## src/rtl/instr_queue.sv

```systemverilog
// rtl/instr_queue.sv - dual-issue fetch-to-decode instruction queue
// Circular buffer accepting up to two instructions per cycle and presenting the two oldest.
module instr_queue #(
   parameter  int DEPTH = 8,
   localparam int CW    = $clog2(DEPTH) + 1
) (
   input  logic        clk,
   input  logic        reset,
   input  logic        flush,
   input  logic [31:0] in_instr1,
   input  logic [31:0] in_instr2,
   input  logic        in_finish,
   output logic        stall,
   output logic [31:0] out_instr1,
   output logic [31:0] out_instr2,
   output logic        out_valid1,
   output logic        out_valid2,
   input  logic        dispatch_en,
   output logic        done
);

   localparam int AW = $clog2(DEPTH);

   logic [31:0]   mem [DEPTH];
   logic [AW-1:0] head;
   logic [AW-1:0] tail;
   logic [CW-1:0] count;
   logic          finish_seen;

   logic          v1;
   logic          v2;
   logic          push_en;
   logic [1:0]    push_n;
   logic [1:0]    pop_n;
   logic [AW-1:0] wr2_ptr;

   // Stall whenever fewer than two entries are free, so a pair push can never overflow.
   assign stall      = count > CW'(DEPTH - 2);
   assign out_valid1 = count != '0;
   assign out_valid2 = count > CW'(1);
   assign out_instr1 = out_valid1 ? mem[head] : 32'h0;
   assign out_instr2 = out_valid2 ? mem[head + AW'(1)] : 32'h0;
   assign done       = finish_seen && (count == '0);

   always_comb begin
      v1      = in_instr1 != 32'h0;
      v2      = in_instr2 != 32'h0;
      push_en = !stall && !finish_seen && !flush && !reset;
      push_n  = push_en ? ({1'b0, v1} + {1'b0, v2}) : 2'd0;
      pop_n   = 2'd0;
      if (dispatch_en) begin
         if (out_valid2)
            pop_n = 2'd2;
         else if (out_valid1)
            pop_n = 2'd1;
      end
      // Slot 2 lands directly at tail when slot 1 is empty (compaction).
      wr2_ptr = v1 ? tail + AW'(1) : tail;
   end

   always_ff @(posedge clk) begin
      if (reset || flush) begin
         head        <= '0;
         tail        <= '0;
         count       <= '0;
         finish_seen <= 1'b0;
      end else begin
         head  <= head + AW'(pop_n);
         tail  <= tail + AW'(push_n);
         count <= count + CW'(push_n) - CW'(pop_n);
         if (in_finish && !stall)
            finish_seen <= 1'b1;
      end
   end

   always_ff @(posedge clk) begin
      if (push_en) begin
         if (v1)
            mem[tail] <= in_instr1;
         if (v2)
            mem[wr2_ptr] <= in_instr2;
      end
   end

endmodule

```

## config.mk

```make
export PLATFORM = asap7
export DESIGN_NAME = instr_queue
export DESIGN_NICKNAME = d
export VERILOG_FILES = /design/src/rtl/instr_queue.sv
export SDC_FILE = /design/constraint.sdc
export NUM_CORES = 1
export LEC_CHECK = 0
export BUFFER_PORTS_ARGS = -buffer_cell BUFx4_ASAP7_75t_R
export CORE_UTILIZATION = 55
export CORNER = BC
export DETAILED_ROUTE_END_ITERATION = 8
export GPL_TIMING_DRIVEN = 0
export PLACE_DENSITY = 0.85
export SETUP_SLACK_MARGIN = 30.0
export SLEW_MARGIN = 20
export SYNTH_ARGS = -nofsm -noshare
export SYNTH_HDL_FRONTEND = slang
export SYNTH_SLANG_ARGS = --single-unit
export TNS_END_PERCENT = 100
```

## constraint.sdc

```tcl
# times in ps, capacitances in fF
create_clock -name clk -period 410 [get_ports clk]
set_input_delay 123 -clock clk [delete_from_list [all_inputs] [get_ports clk]]
set_output_delay 123 -clock clk [all_outputs]
set_load 0.5 [all_outputs]
```

# Word-level counts from Yosys, hierarchy flattened
# Memories as Yosys holds them, arrays and structs flattened. A register that Yosys moved wholly into a read port is not among the register bits.
# Index checks and enable logic that the tools add are counted.
# totals
ramBits	256
input_bits	69
mem_count	1
word_cells	42
output_inout_bits	68
latchBits	0
rom_bits	0
ff_bits	11
# classes
n_mux	14
order_cmp	2
div_mod_pow	0
bitwise	0
addsub	7
eq_ne	0
n_reduce_logical	14
multipliers	0
n_shift	0
# mem_list
name	words	word_bits	rd	rd_clocked_by_memory_dff	write_ports	line	text
mem	8	32	2	1	2	24	logic [31:0] mem [DEPTH];
# op_table
cell	n
32-bit 2-to-1 mux	2
32-bit nonzero test	2
1-bit 2-to-1 mux	7
3-bit by 1-bit adder with 3-bit output, second input constant	2
3-bit by 2-bit adder with 3-bit output	2
2-bit 2-to-1 mux	3
3-bit 2-to-1 mux	2
1-bit logical AND	5
4-bit by 2-bit adder with 4-bit output	1
4-bit by 1-bit greater-than comparator with 1-bit output, second input constant	1
4-bit by 3-bit greater-than comparator with 1-bit output, second input constant	1
1-bit zero test	4
4-bit zero test	1
4-bit nonzero test	1
4-bit by 2-bit subtractor with 4-bit output	1
1-bit by 1-bit adder with 2-bit output	1
1-bit logical OR	1

# Longest topological paths before layout
# Gate-level depths: netlist of run 1.
# depth
depth_word	8
mapped_depth	14
mapped_depth_nobuf	12

# Worst setup path after synthesis of run 1
# No wires, ideal clock.
# synth_path
path_type	input port to flip-flop
from	in in_instr1[7]
to	mem mem[3][0]
path_slack_ps	-36.0
cell_stages	13
setup_ps	10.1
required_time_ps	399.9
n_path_buf	3
arrival_ps	435.9
path_cell_list	BUFx2 -> OR4x1 -> OR2x2 -> OR4x1 -> BUFx6f -> XOR2x2 -> NAND2x1 -> OR2x2 -> FAx1 -> NAND2x1 -> BUFx2 -> OR3x1 -> OA211x2
# synth_lines
element	line	text
start: declaration	10	input logic [31:0] in_instr1,
end: declaration	24	

# Final worst setup path of run 1
# layout_path
from	reg head[1]
to	out out_instr2[1]
# layout_between
elab_chain_cells	3
# layout_rtl
element	line	text
start: declaration	25	logic [AW-1:0] head;
start signal: assignment	68	head <= head + AW'(pop_n);
3-bit by 1-bit adder with 3-bit output	42	assign out_instr2 = out_valid2 ? mem[head + AW'(1)] : 32'h0;
memory read 8 x 32 bit	--	
32-bit 2-to-1 mux	42	
end: declaration	15	output logic [31:0] out_instr2,
# No other way between the ends.

==> results.sh, run 1 <==
export IMPL_status="finished, violations left"
export IMPL_violations="setup timing"
export IMPL_cts_tree="built"
export IMPL_r2r_start="count[0]"
export IMPL_max_cap_viol_count=0
export IMPL_synthFlopType="DFFHQNx1"
export IMPL_cts_buffer_depth=3
export IMPL_start_kind="flop"
export IMPL_critPathMaxStageDelay_ps=46
export IMPL_first_pass_iters=5
export IMPL_worstSetupEndpoint="out_instr2[1]"
export IMPL_finalWorstSetupSlack_ps=-6.08
export IMPL_yosysTopAreaCell="DFFHQNx1"
export IMPL_synth_area_leaders="DFFHQNx1, OA211x2, NAND2x1"
export IMPL_cts_sinks=267
export IMPL_worst_path_most_repeated_cell="BUFx6f"
export IMPL_grt_pass1_vias=19885
export IMPL_synth_cell_types=31
export IMPL_max_freq_mhz=2400
export IMPL_ys_seq_area_share_pct=31.5
export IMPL_hold_viol_final=0
export IMPL_arrival_ps=293
export IMPL_clk_latency_ps=85
export IMPL_async_reset_ff_share_pct=0
export IMPL_end_kind="primary output"
export IMPL_yosys_warnings=1
export IMPL_power_density_mw_per_mm2=10700
export IMPL_synth_avg_cell_area_sq_um=0.121
export IMPL_grt_max_degree=16
export IMPL_cts_buffers=31
export IMPL_crit_type="flop to primary output"
export IMPL_clk_pin_slew_worst_paths_ps=13
export IMPL_maxSlewHeadroom_pct=80.7
export IMPL_tightest_slew_ps=61.8
export IMPL_antenna_cells=0
export IMPL_maxSlewViolCount=0
export IMPL_setup_tns_final_ps=-95.2
export IMPL_synth_commonest_cells="DFFHQNx1, OA211x2, NAND2x1"
export IMPL_numPortBuffers=104
export IMPL_setup_violations=39
export IMPL_vias_per_cell=9.74
export IMPL_critPathSlowestCell="DFFHQNx1"
export IMPL_worstSetupStartpoint="head[1]"
export IMPL_drtIter0Drc=973
export IMPL_h_tree_depth=1
export IMPL_area_delta_synth_final_pct=13.8
export IMPL_syn_num_nets=2117
export IMPL_path_cells="BUFx6f, NOR2x2, AND2x4, OR2x6, BUFx6f, OR3x1, OA211x2, BUFx4"
export IMPL_skew_ps=9.25
export IMPL_r2r_end="mem[3][29]"
export IMPL_die_w_microns=23.2
export IMPL_synth_top_cell_area_share_pct=31.5
export IMPL_track_usage_pct=18.4
export IMPL_syn_inst=2044
export IMPL_r2r_cells=12
export IMPL_max_vdd_ir_drop_mv=4.24
export IMPL_totalWireLength_microns=8650
export IMPL_core_sq_um=445
export IMPL_initial_utilization_pct=55.5
export IMPL_p_leak_nw=204
export IMPL_synth_seq_cells=267
export IMPL_postPlaceCellArea_sq_um=265
export IMPL_dp_hpwl_microns=5990
export IMPL_drive_gt1_share_pct=36.6
export IMPL_io_pins=137
export IMPL_grt_pass1_wl_microns=12000
export IMPL_place_gp_congestion=0.669
export IMPL_gr_total_overflow=0
export IMPL_post_route_cell_area_sq_um=281
export IMPL_yosysMostFrequentCell="DFFHQNx1"
export IMPL_vias=23257
export IMPL_die_h_microns=23.2
export IMPL_drt_drc_violations_left=0
export IMPL_rsz0062_at_grt="true"
export IMPL_netlist_area_sq_um=247
export IMPL_place_ws_ps=-69.0
export IMPL_routedWlPerCell_microns=3.62
export IMPL_row_count=78
export IMPL_root_buffer="BUFx4"
export IMPL_finalCriticalPeriod_ps=416
export IMPL_crit_path_max_fanout=6
export IMPL_ant_nets=0
export IMPL_dieArea_sq_um=537
export IMPL_critPathRequiredTime_ps=287
export IMPL_final_period_utilization_pct=101
export IMPL_nets=2280
export IMPL_cts_hold_buf=0
export IMPL_reg2reg_slack_ps=61
export IMPL_hold_path_class="flop to flop"
==> state kept, by name, summed over array words and instances, names as in the netlist <==
name	cells
tail	3
finish_seen	1
mem	256
count	4
head	3
==> cell usage in the layout (no fill, tap or decap), drive strengths merged, types with 85 or more instances in the layout <==
master  netlist  final
INV         177    180
OR3         129    129
DFFHQN      267    267
NAND2       195    197
AO221        85     85
OA211       247    247
AOI21       111    111
NOR2         99     99
BUF         224    407
AO21        168    168
==> critical path: cells and delay by family, from the launching register on <==
family / cells / cell delay, ps
flip-flops: 1 / 46
AND/OR/NAND/NOR: 4 / 77
AO/OA/AOI/OAI: 1 / 25
buffers and inverters: 3 / 55
==> logic make-up (layout without fill, tap and decap cells) <==
group | after synthesis | after routing | synth area share, %
flops | 267 | 267 | 31.5
fa+ha+maj | 5 | 5 | 0.384
buf+inv | 401 | 587 | 10.1
simple gates | 539 | 541 | 19.3
compound gates | 827 | 827 | 38.3
xor+xnor | 5 | 5 | 0.325
==> timing repair <==
action,in CTS,in global routing
hold endpoints to repair,0,0
setup endpoints to repair,97,97
resized for setup,109,68
pin swaps,6,19
setup buffers,8,10
cloned,2,6
==> cell type report <==
| type | instances | area, sq um |
|---|---|---|
| Fill cell | 2226 | 164 |
| Inverter | 177 | 7.81 |
| Multi-Input combinational cell | 1378 | 145 |
| Timing Repair Buffer | 128 | 13.3 |
| Clock inverter | 3 | 0.219 |
| Buffer | 224 | 23.6 |
| Sequential cell | 267 | 77.9 |
| Tap cell | 156 | 4.55 |
| Clock buffer | 55 | 8.37 |
==> worst min path at each step <==
stage                     startpoint         end  slack (ps)  depth (start not counted)
after floorplan           mem[7][10]  mem[7][10]          45                          2
after global placement    mem[7][20]  mem[7][20]          46                          2
after detailed placement  mem[7][23]  mem[7][23]          46                          2
after CTS                 mem[7][23]  mem[7][23]          47                          2
after global routing      mem[7][11]  mem[7][11]          48                          2
final                     mem[7][23]  mem[7][23]          47                          2
==> per-layer routing <==
metal | share of wire [%] | track usage, % | vias up | wire length (microns)
M5 | 5.4 | 5.79 | 26 | 464
M4 | 22 | 8.42 | 502 | 1910
M6 | 0.23 | 0 | 4 | 20
M7 | 0.058 | 0.137 | - | 5
M1 | - | - | 7734 | -
M2 | 27 | 39.8 | 11860 | 2300
M3 | 46 | 36.0 | 3131 | 3950
==> power by group <==
part | internal, mW | switching (mW)
combinational | 0.451 | 0.344
sequential | 1.21 | 0.0997
clock | 0.511 | 0.386
total | 2.17 | 0.830
==> metrics by stage <==
stage	utilization, %	std cells	total power, mW	hold slack (ps)
after floorplan	-	2044	1.93	44.9
after global placement	59.5	2304	2.09	45.8
after detailed placement	59.5	2304	2.10	46.0
after CTS	62.3	2372	2.97	46.7
after global routing	63.2	2388	3.05	48.2
final	63.2	2388	3.00	47.0
Note: power is estimated with default switching activity, not from simulation.
==> run 2, diff against run 1 <==
GPL_TIMING_DRIVEN = default   (was 0)
clock period = 340 ps   (was 410 ps; I/O delays follow)
==> run 2 against run 1 <==
  * The run still ends with setup timing unresolved
  * Non-clock buffer count up 60
  * Sequential power up 21%
  * Clock power up 11%
  * Clock-buffer cell count down 2
  * Wire length down 5.6%
  * Core utilization up 3.0 points
  * Global-route usage down 1.1 points
  * Clock skew down 1.4 ps
  * Design area up 4.8%
==> results.sh, run 2 (synthesized netlist as in run 1, its figures left out) <==
export IMPL_crit_family="buffers and inverters"
export IMPL_arrival_ps=293
export IMPL_io_pins=137
export IMPL_row_count=78
export IMPL_final_period_utilization_pct=116
export IMPL_max_freq_mhz=2530
export IMPL_cts_sinks=267
export IMPL_worstSetupEndpoint="out_instr1[6]"
export IMPL_die_w_microns=23.2
export IMPL_area_delta_synth_final_pct=19.3
export IMPL_place_ws_ps=-76.9
export IMPL_top_regs="mem x256, count x4"
export IMPL_hold_path_class="input pin to flop"
export IMPL_cp_depth=9
export IMPL_r2r_start="count[0]"
export IMPL_power_density_mw_per_mm2=12200
export IMPL_routedWlPerCell_microns=3.34
export IMPL_reg2reg_slack_ps=33
export IMPL_r2r_end="mem[3][1]"
export IMPL_layout_commonest_cell="DFFHQNx1"
export IMPL_clk_pin_slew_worst_paths_ps=13
export IMPL_finalCriticalPeriod_ps=395
export IMPL_max_vdd_ir_drop_mv=5.23
export IMPL_clk_latency_ps=82
export IMPL_dieArea_sq_um=537
export IMPL_cts_tree="built"
export IMPL_setup_tns_final_ps=-3060
export IMPL_core_sq_um=445
export IMPL_dp_hpwl_microns=5190
export IMPL_gr_total_overflow=0
export IMPL_grt_pass1_wl_microns=11600
export IMPL_track_usage_pct=17.3
export IMPL_place_gp_congestion=0.644
export IMPL_rsz0062_at_grt="true"
export IMPL_die_h_microns=23.2
export IMPL_critPathSlowestCell="DFFHQNx3"
export IMPL_start_kind="flop"
export IMPL_initial_utilization_pct=55.5
export IMPL_crit_path_max_fanout=20
export IMPL_setup_violations=64
export IMPL_maxSlewViolCount=0
export IMPL_hold_viol_final=0
export IMPL_path_cells="BUFx6f, BUFx12f, BUFx12f, AND2x2, AO21x1, NOR2x1, OR3x1, AND3x1, BUFx4"
export IMPL_finalNonFillerCells=2445
export IMPL_grt_pass1_vias=20336
export IMPL_critPathRequiredTime_ps=238
export IMPL_vias=23331
export IMPL_largest_register="mem"
export IMPL_skew_ps=7.89
export IMPL_totalWireLength_microns=8170
export IMPL_worst_path_most_repeated_cell="BUFx12f"
export IMPL_violations="setup timing"
export IMPL_layout_common_cells="DFFHQNx1, OA211x2, NAND2x1"
export IMPL_cp_buffers_inverters=4
export IMPL_cts_buffers=31
export IMPL_ant_nets=0
export IMPL_finalWorstSetupSlack_ps=-54.8
export IMPL_numPortBuffers=136
export IMPL_vias_per_cell=9.54
export IMPL_r2r_cells=11
export IMPL_p_leak_nw=229
export IMPL_cts_buffer_depth=3
export IMPL_tightest_slew_ps=98.9
export IMPL_whs_ps=39.8
export IMPL_cts_hold_buf=0
export IMPL_h_tree_depth=1
export IMPL_critPathMaxStageDelay_ps=52
export IMPL_crit_type="flop to primary output"
export IMPL_root_buffer="BUFx4"
export IMPL_worstSetupStartpoint="head[1]"
export IMPL_drive_gt1_share_pct=39.4
export IMPL_grt_max_degree=77
export IMPL_min_from="in_instr2[18]"
export IMPL_nets=2340
export IMPL_status="finished, violations left"
export IMPL_max_cap_viol_count=0
export IMPL_antenna_cells=0
export IMPL_drtIter0Drc=922
export IMPL_maxSlewHeadroom_pct=69.1
export IMPL_first_pass_iters=5
export IMPL_dp_cells=2320
export IMPL_drt_drc_violations_left=0
export IMPL_end_kind="primary output"
export IMPL_largest_reg_flops=256
-- run 2: changes by cell type in the layout (fill, tap and decap cells not counted), moves of 10 or more --
cell / delta
BUFx12f: +14
BUFx2: -105
BUFx3: +92
BUFx4f: +10
BUFx6f: +52
NAND2x1: -11
-- run 2: report_power, final --
part / switching [mW] / internal (mW)
Sequential: 0.122 / 1.46
Combinational: 0.426 / 0.585
Clock: 0.452 / 0.543
-- run 2: cell type report --
type	count	area, sq um
clock buffers	53	7.52
clock inverters	2	0.190
fillers	1902	150
inverters	177	7.90
multi-input cells	1377	147
flip-flops and latches	267	77.9
well taps	156	4.55
repair buffers	412	49.6
repair inverters	1	0.0729
-- run 2: stage by stage --
| stage | power (mW) | utilization, % | cell area, sq um |
|---|---|---|---|
| after global placement | 2.53 | 60.9 | 271 |
| after floorplan | 2.33 | - | 251 |
| final | 3.59 | 66.2 | 294 |
| after CTS | 3.53 | 65.1 | 289 |
| after global routing | 3.65 | 66.2 | 294 |
| after detailed placement | 2.55 | 60.9 | 271 |
-- run 2: how the worst min path moves through the flow --
stage | endpoint | slack (ps) | cells after the start
6_report | mem[5][18] | 40 | 2
5_1_grt | mem[5][18] | 37 | 2
4_1_cts | mem[5][18] | 39 | 2
3_5_place_dp | mem[2][20] | 46 | 2
3_3_place_gp | mem[2][29] | 45 | 2
2_1_floorplan | mem[2][12] | 44 | 2
-- run 2: layer usage --
metal,GRT usage [%],wire [microns],vias to the layer above,share of wire [%]
M6,0.0348,16,4,0.20
M4,6.07,1720,499,21
M1,-,-,7850,-
M2,37.0,2050,11868,25
M5,5.34,440,22,5.4
M3,35.5,3930,3088,48
M7,0.263,14,-,0.17
-- run 2: worst reg2reg max path, stage by stage, from the launching register on --
cell and delay, ps:
DFFHQNx2 55, OR3x1 25, AND2x2 16, AND3x1 23, AND2x2 24, NAND2x1 20, FAx1 32, NAND2x2 29
BUFx6f 22, BUFx6f 16, OR3x1 12, OA211x2 19
-- run 2: timing repair --
action / in CTS / in global routing
pin swaps: 66 / 74
setup endpoints to repair: 102 / 103
gates cloned: 19 / 8
gates resized for setup: 148 / 83
setup buffers: 33 / 10
hold endpoints to repair: 0 / 0
==> run 3, diff against run 2 <==
SETUP_SLACK_MARGIN = default   (was 30.0)
==> run 3 against run 2 <==
  * The run still ends with setup timing unresolved
  * Cell count is 0.98% lower
  * Combinational power hardly changed
  * Clock-buffer cell count is 1 lower
==> results.sh, run 3 (synthesized netlist as in run 1, its figures left out) <==
export IMPL_status="finished, violations left"
export IMPL_violations="setup timing"
export IMPL_cts_sinks=267
export IMPL_track_usage_pct=16.5
export IMPL_core_sq_um=445
export IMPL_root_buffer="BUFx4"
export IMPL_max_cap_viol_count=0
export IMPL_area_delta_synth_final_pct=17.8
export IMPL_vias_per_cell=9.36
export IMPL_worst_path_most_repeated_cell="OA211x2"
export IMPL_vias=22659
export IMPL_totalWireLength_microns=7950
export IMPL_crit_path_max_fanout=28
export IMPL_gr_total_overflow=0
export IMPL_finalNonFillerCells=2421
export IMPL_grt_max_degree=77
export IMPL_hold_viol_final=0
export IMPL_p_leak_nw=223
export IMPL_layout_commonest_cell="DFFHQNx1"
export IMPL_dp_cells=2310
export IMPL_largest_register="mem"
export IMPL_finalWorstSetupSlack_ps=-68.3
export IMPL_cts_buffers=31
export IMPL_critPathSlowestCell="DFFHQNx3"
export IMPL_max_freq_mhz=2450
export IMPL_first_pass_iters=5
export IMPL_end_kind="primary output"
export IMPL_hold_depth=2
export IMPL_clk_pin_slew_worst_paths_ps=13
export IMPL_clk_latency_ps=78
export IMPL_hold_end="mem[1][16]"
export IMPL_top_regs="mem x256, count x4"
export IMPL_whs_ps=46.8
export IMPL_r2r_cells=9
export IMPL_hold_path_class="input pin to flop"
export IMPL_setup_violations=64
export IMPL_maxSlewViolCount=0
export IMPL_r2r_start="count[0]"
export IMPL_dp_hpwl_microns=5080
export IMPL_nFillCells=2007
export IMPL_start_kind="flop"
export IMPL_drive_gt1_share_pct=38.6
export IMPL_ant_nets=0
export IMPL_cp_buffers_inverters=4
export IMPL_r2r_end="mem[0][16]"
export IMPL_crit_family="buffers and inverters"
export IMPL_cp_depth=8
export IMPL_dieArea_sq_um=537
export IMPL_largest_reg_flops=256
export IMPL_routedWlPerCell_microns=3.28
export IMPL_cts_buffer_depth=3
export IMPL_tightest_slew_ps=125
export IMPL_arrival_ps=306
export IMPL_antenna_cells=0
export IMPL_critPathRequiredTime_ps=238
export IMPL_crit_type="flop to primary output"
export IMPL_layout_common_cells="DFFHQNx1, OA211x2, INVx1"
export IMPL_drtIter0Drc=898
export IMPL_cts_tree="built"
export IMPL_die_h_microns=23.2
export IMPL_place_gp_congestion=0.641
export IMPL_maxSlewHeadroom_pct=60.9
export IMPL_final_period_utilization_pct=120
export IMPL_power_density_mw_per_mm2=12300
export IMPL_grt_pass1_wl_microns=11200
export IMPL_p_total_mw=3.57
export IMPL_h_tree_depth=1
export IMPL_numPortBuffers=136
export IMPL_row_count=78
export IMPL_reg2reg_slack_ps=38
export IMPL_initial_utilization_pct=55.5
export IMPL_max_vdd_ir_drop_mv=4.56
export IMPL_min_from="in_instr2[16]"
export IMPL_grt_pass1_vias=19749
export IMPL_nets=2317
export IMPL_critPathMaxStageDelay_ps=53
export IMPL_path_cells="BUFx6f, INVx2, BUFx12f, NAND2x1, OA211x2, OR3x1, OA211x2, BUFx4"
export IMPL_finalCriticalPeriod_ps=408
export IMPL_drt_drc_violations_left=0
export IMPL_die_w_microns=23.2
export IMPL_rsz0062_at_grt="true"
export IMPL_skew_ps=5.94
export IMPL_io_pins=137
[run 3: cell count changes in the layout (fill, tap and decap cells not counted), sizes merged]
| cell | before | now |
|---|---|---|
| BUF | 465 | 441 |
| AND2 | 45 | 46 |
| INV | 180 | 179 |
[run 3: what timing repair did]
| action | in CTS | in global routing |
|---|---|---|
| setup endpoints to repair | 64 | 65 |
| pin swaps | 7 | 45 |
| hold buffers | 0 | 0 |
| gates resized for setup | 75 | 128 |
| setup buffers | 10 | 27 |
| cloned | 7 | 14 |
[run 3: where the power goes]
group	internal, mW	switching (mW)
clock network	0.546	0.444
logic	0.577	0.422
registers	1.46	0.119
total	2.58	0.985
[run 3: worst max path at each step]
stage / from / endpoint / slack (ps)
after global routing: head[1] / out_instr2[31] / -69
after detailed placement: in_instr2[3] / count[3] / -72
after floorplan: in_instr1[25] / mem[3][0] / -67
final: head[1] / out_instr2[31] / -68
after CTS: head[0] / out_instr2[12] / -50
after global placement: in_instr2[3] / count[3] / -69
[run 3: layout make-up]
cell class                      instances  area [sq um]  area share [%]
Tap cell                              156          4.55            1.56
Sequential cell                       267          77.9            26.8
Timing Repair Buffer                  389          46.2            15.9
Inverter                              177          7.83            2.69
Multi-Input combinational cell       1378           147            50.4
Clock buffer                           52          7.52            2.59
Clock inverter                          2         0.146          0.0501
[run 3: metrics by stage]
| step | instance area, sq um | worst slack [ps] | setup TNS [ps] | utilization, % |
|---|---|---|---|---|
| after global placement | 269 | -69.3 | -8896 | 60.6 |
| after floorplan | 249 | -66.7 | -2235 | - |
| after CTS | 282 | -50.5 | -2855 | 63.4 |
| after global routing | 291 | -69.4 | -3687 | 65.4 |
| final | 291 | -68.3 | -3245 | 65.4 |
| after detailed placement | 269 | -71.6 | -9105 | 60.6 |
[run 3: metal layers]
layer,routed length (microns),track usage (%),up-vias
M7,12,0.242,-
M6,7,0.0116,2
M5,302,3.19,8
M4,1670,5.98,386
M3,3880,34.5,2812
M2,2070,36.4,11647
M1,-,-,7804
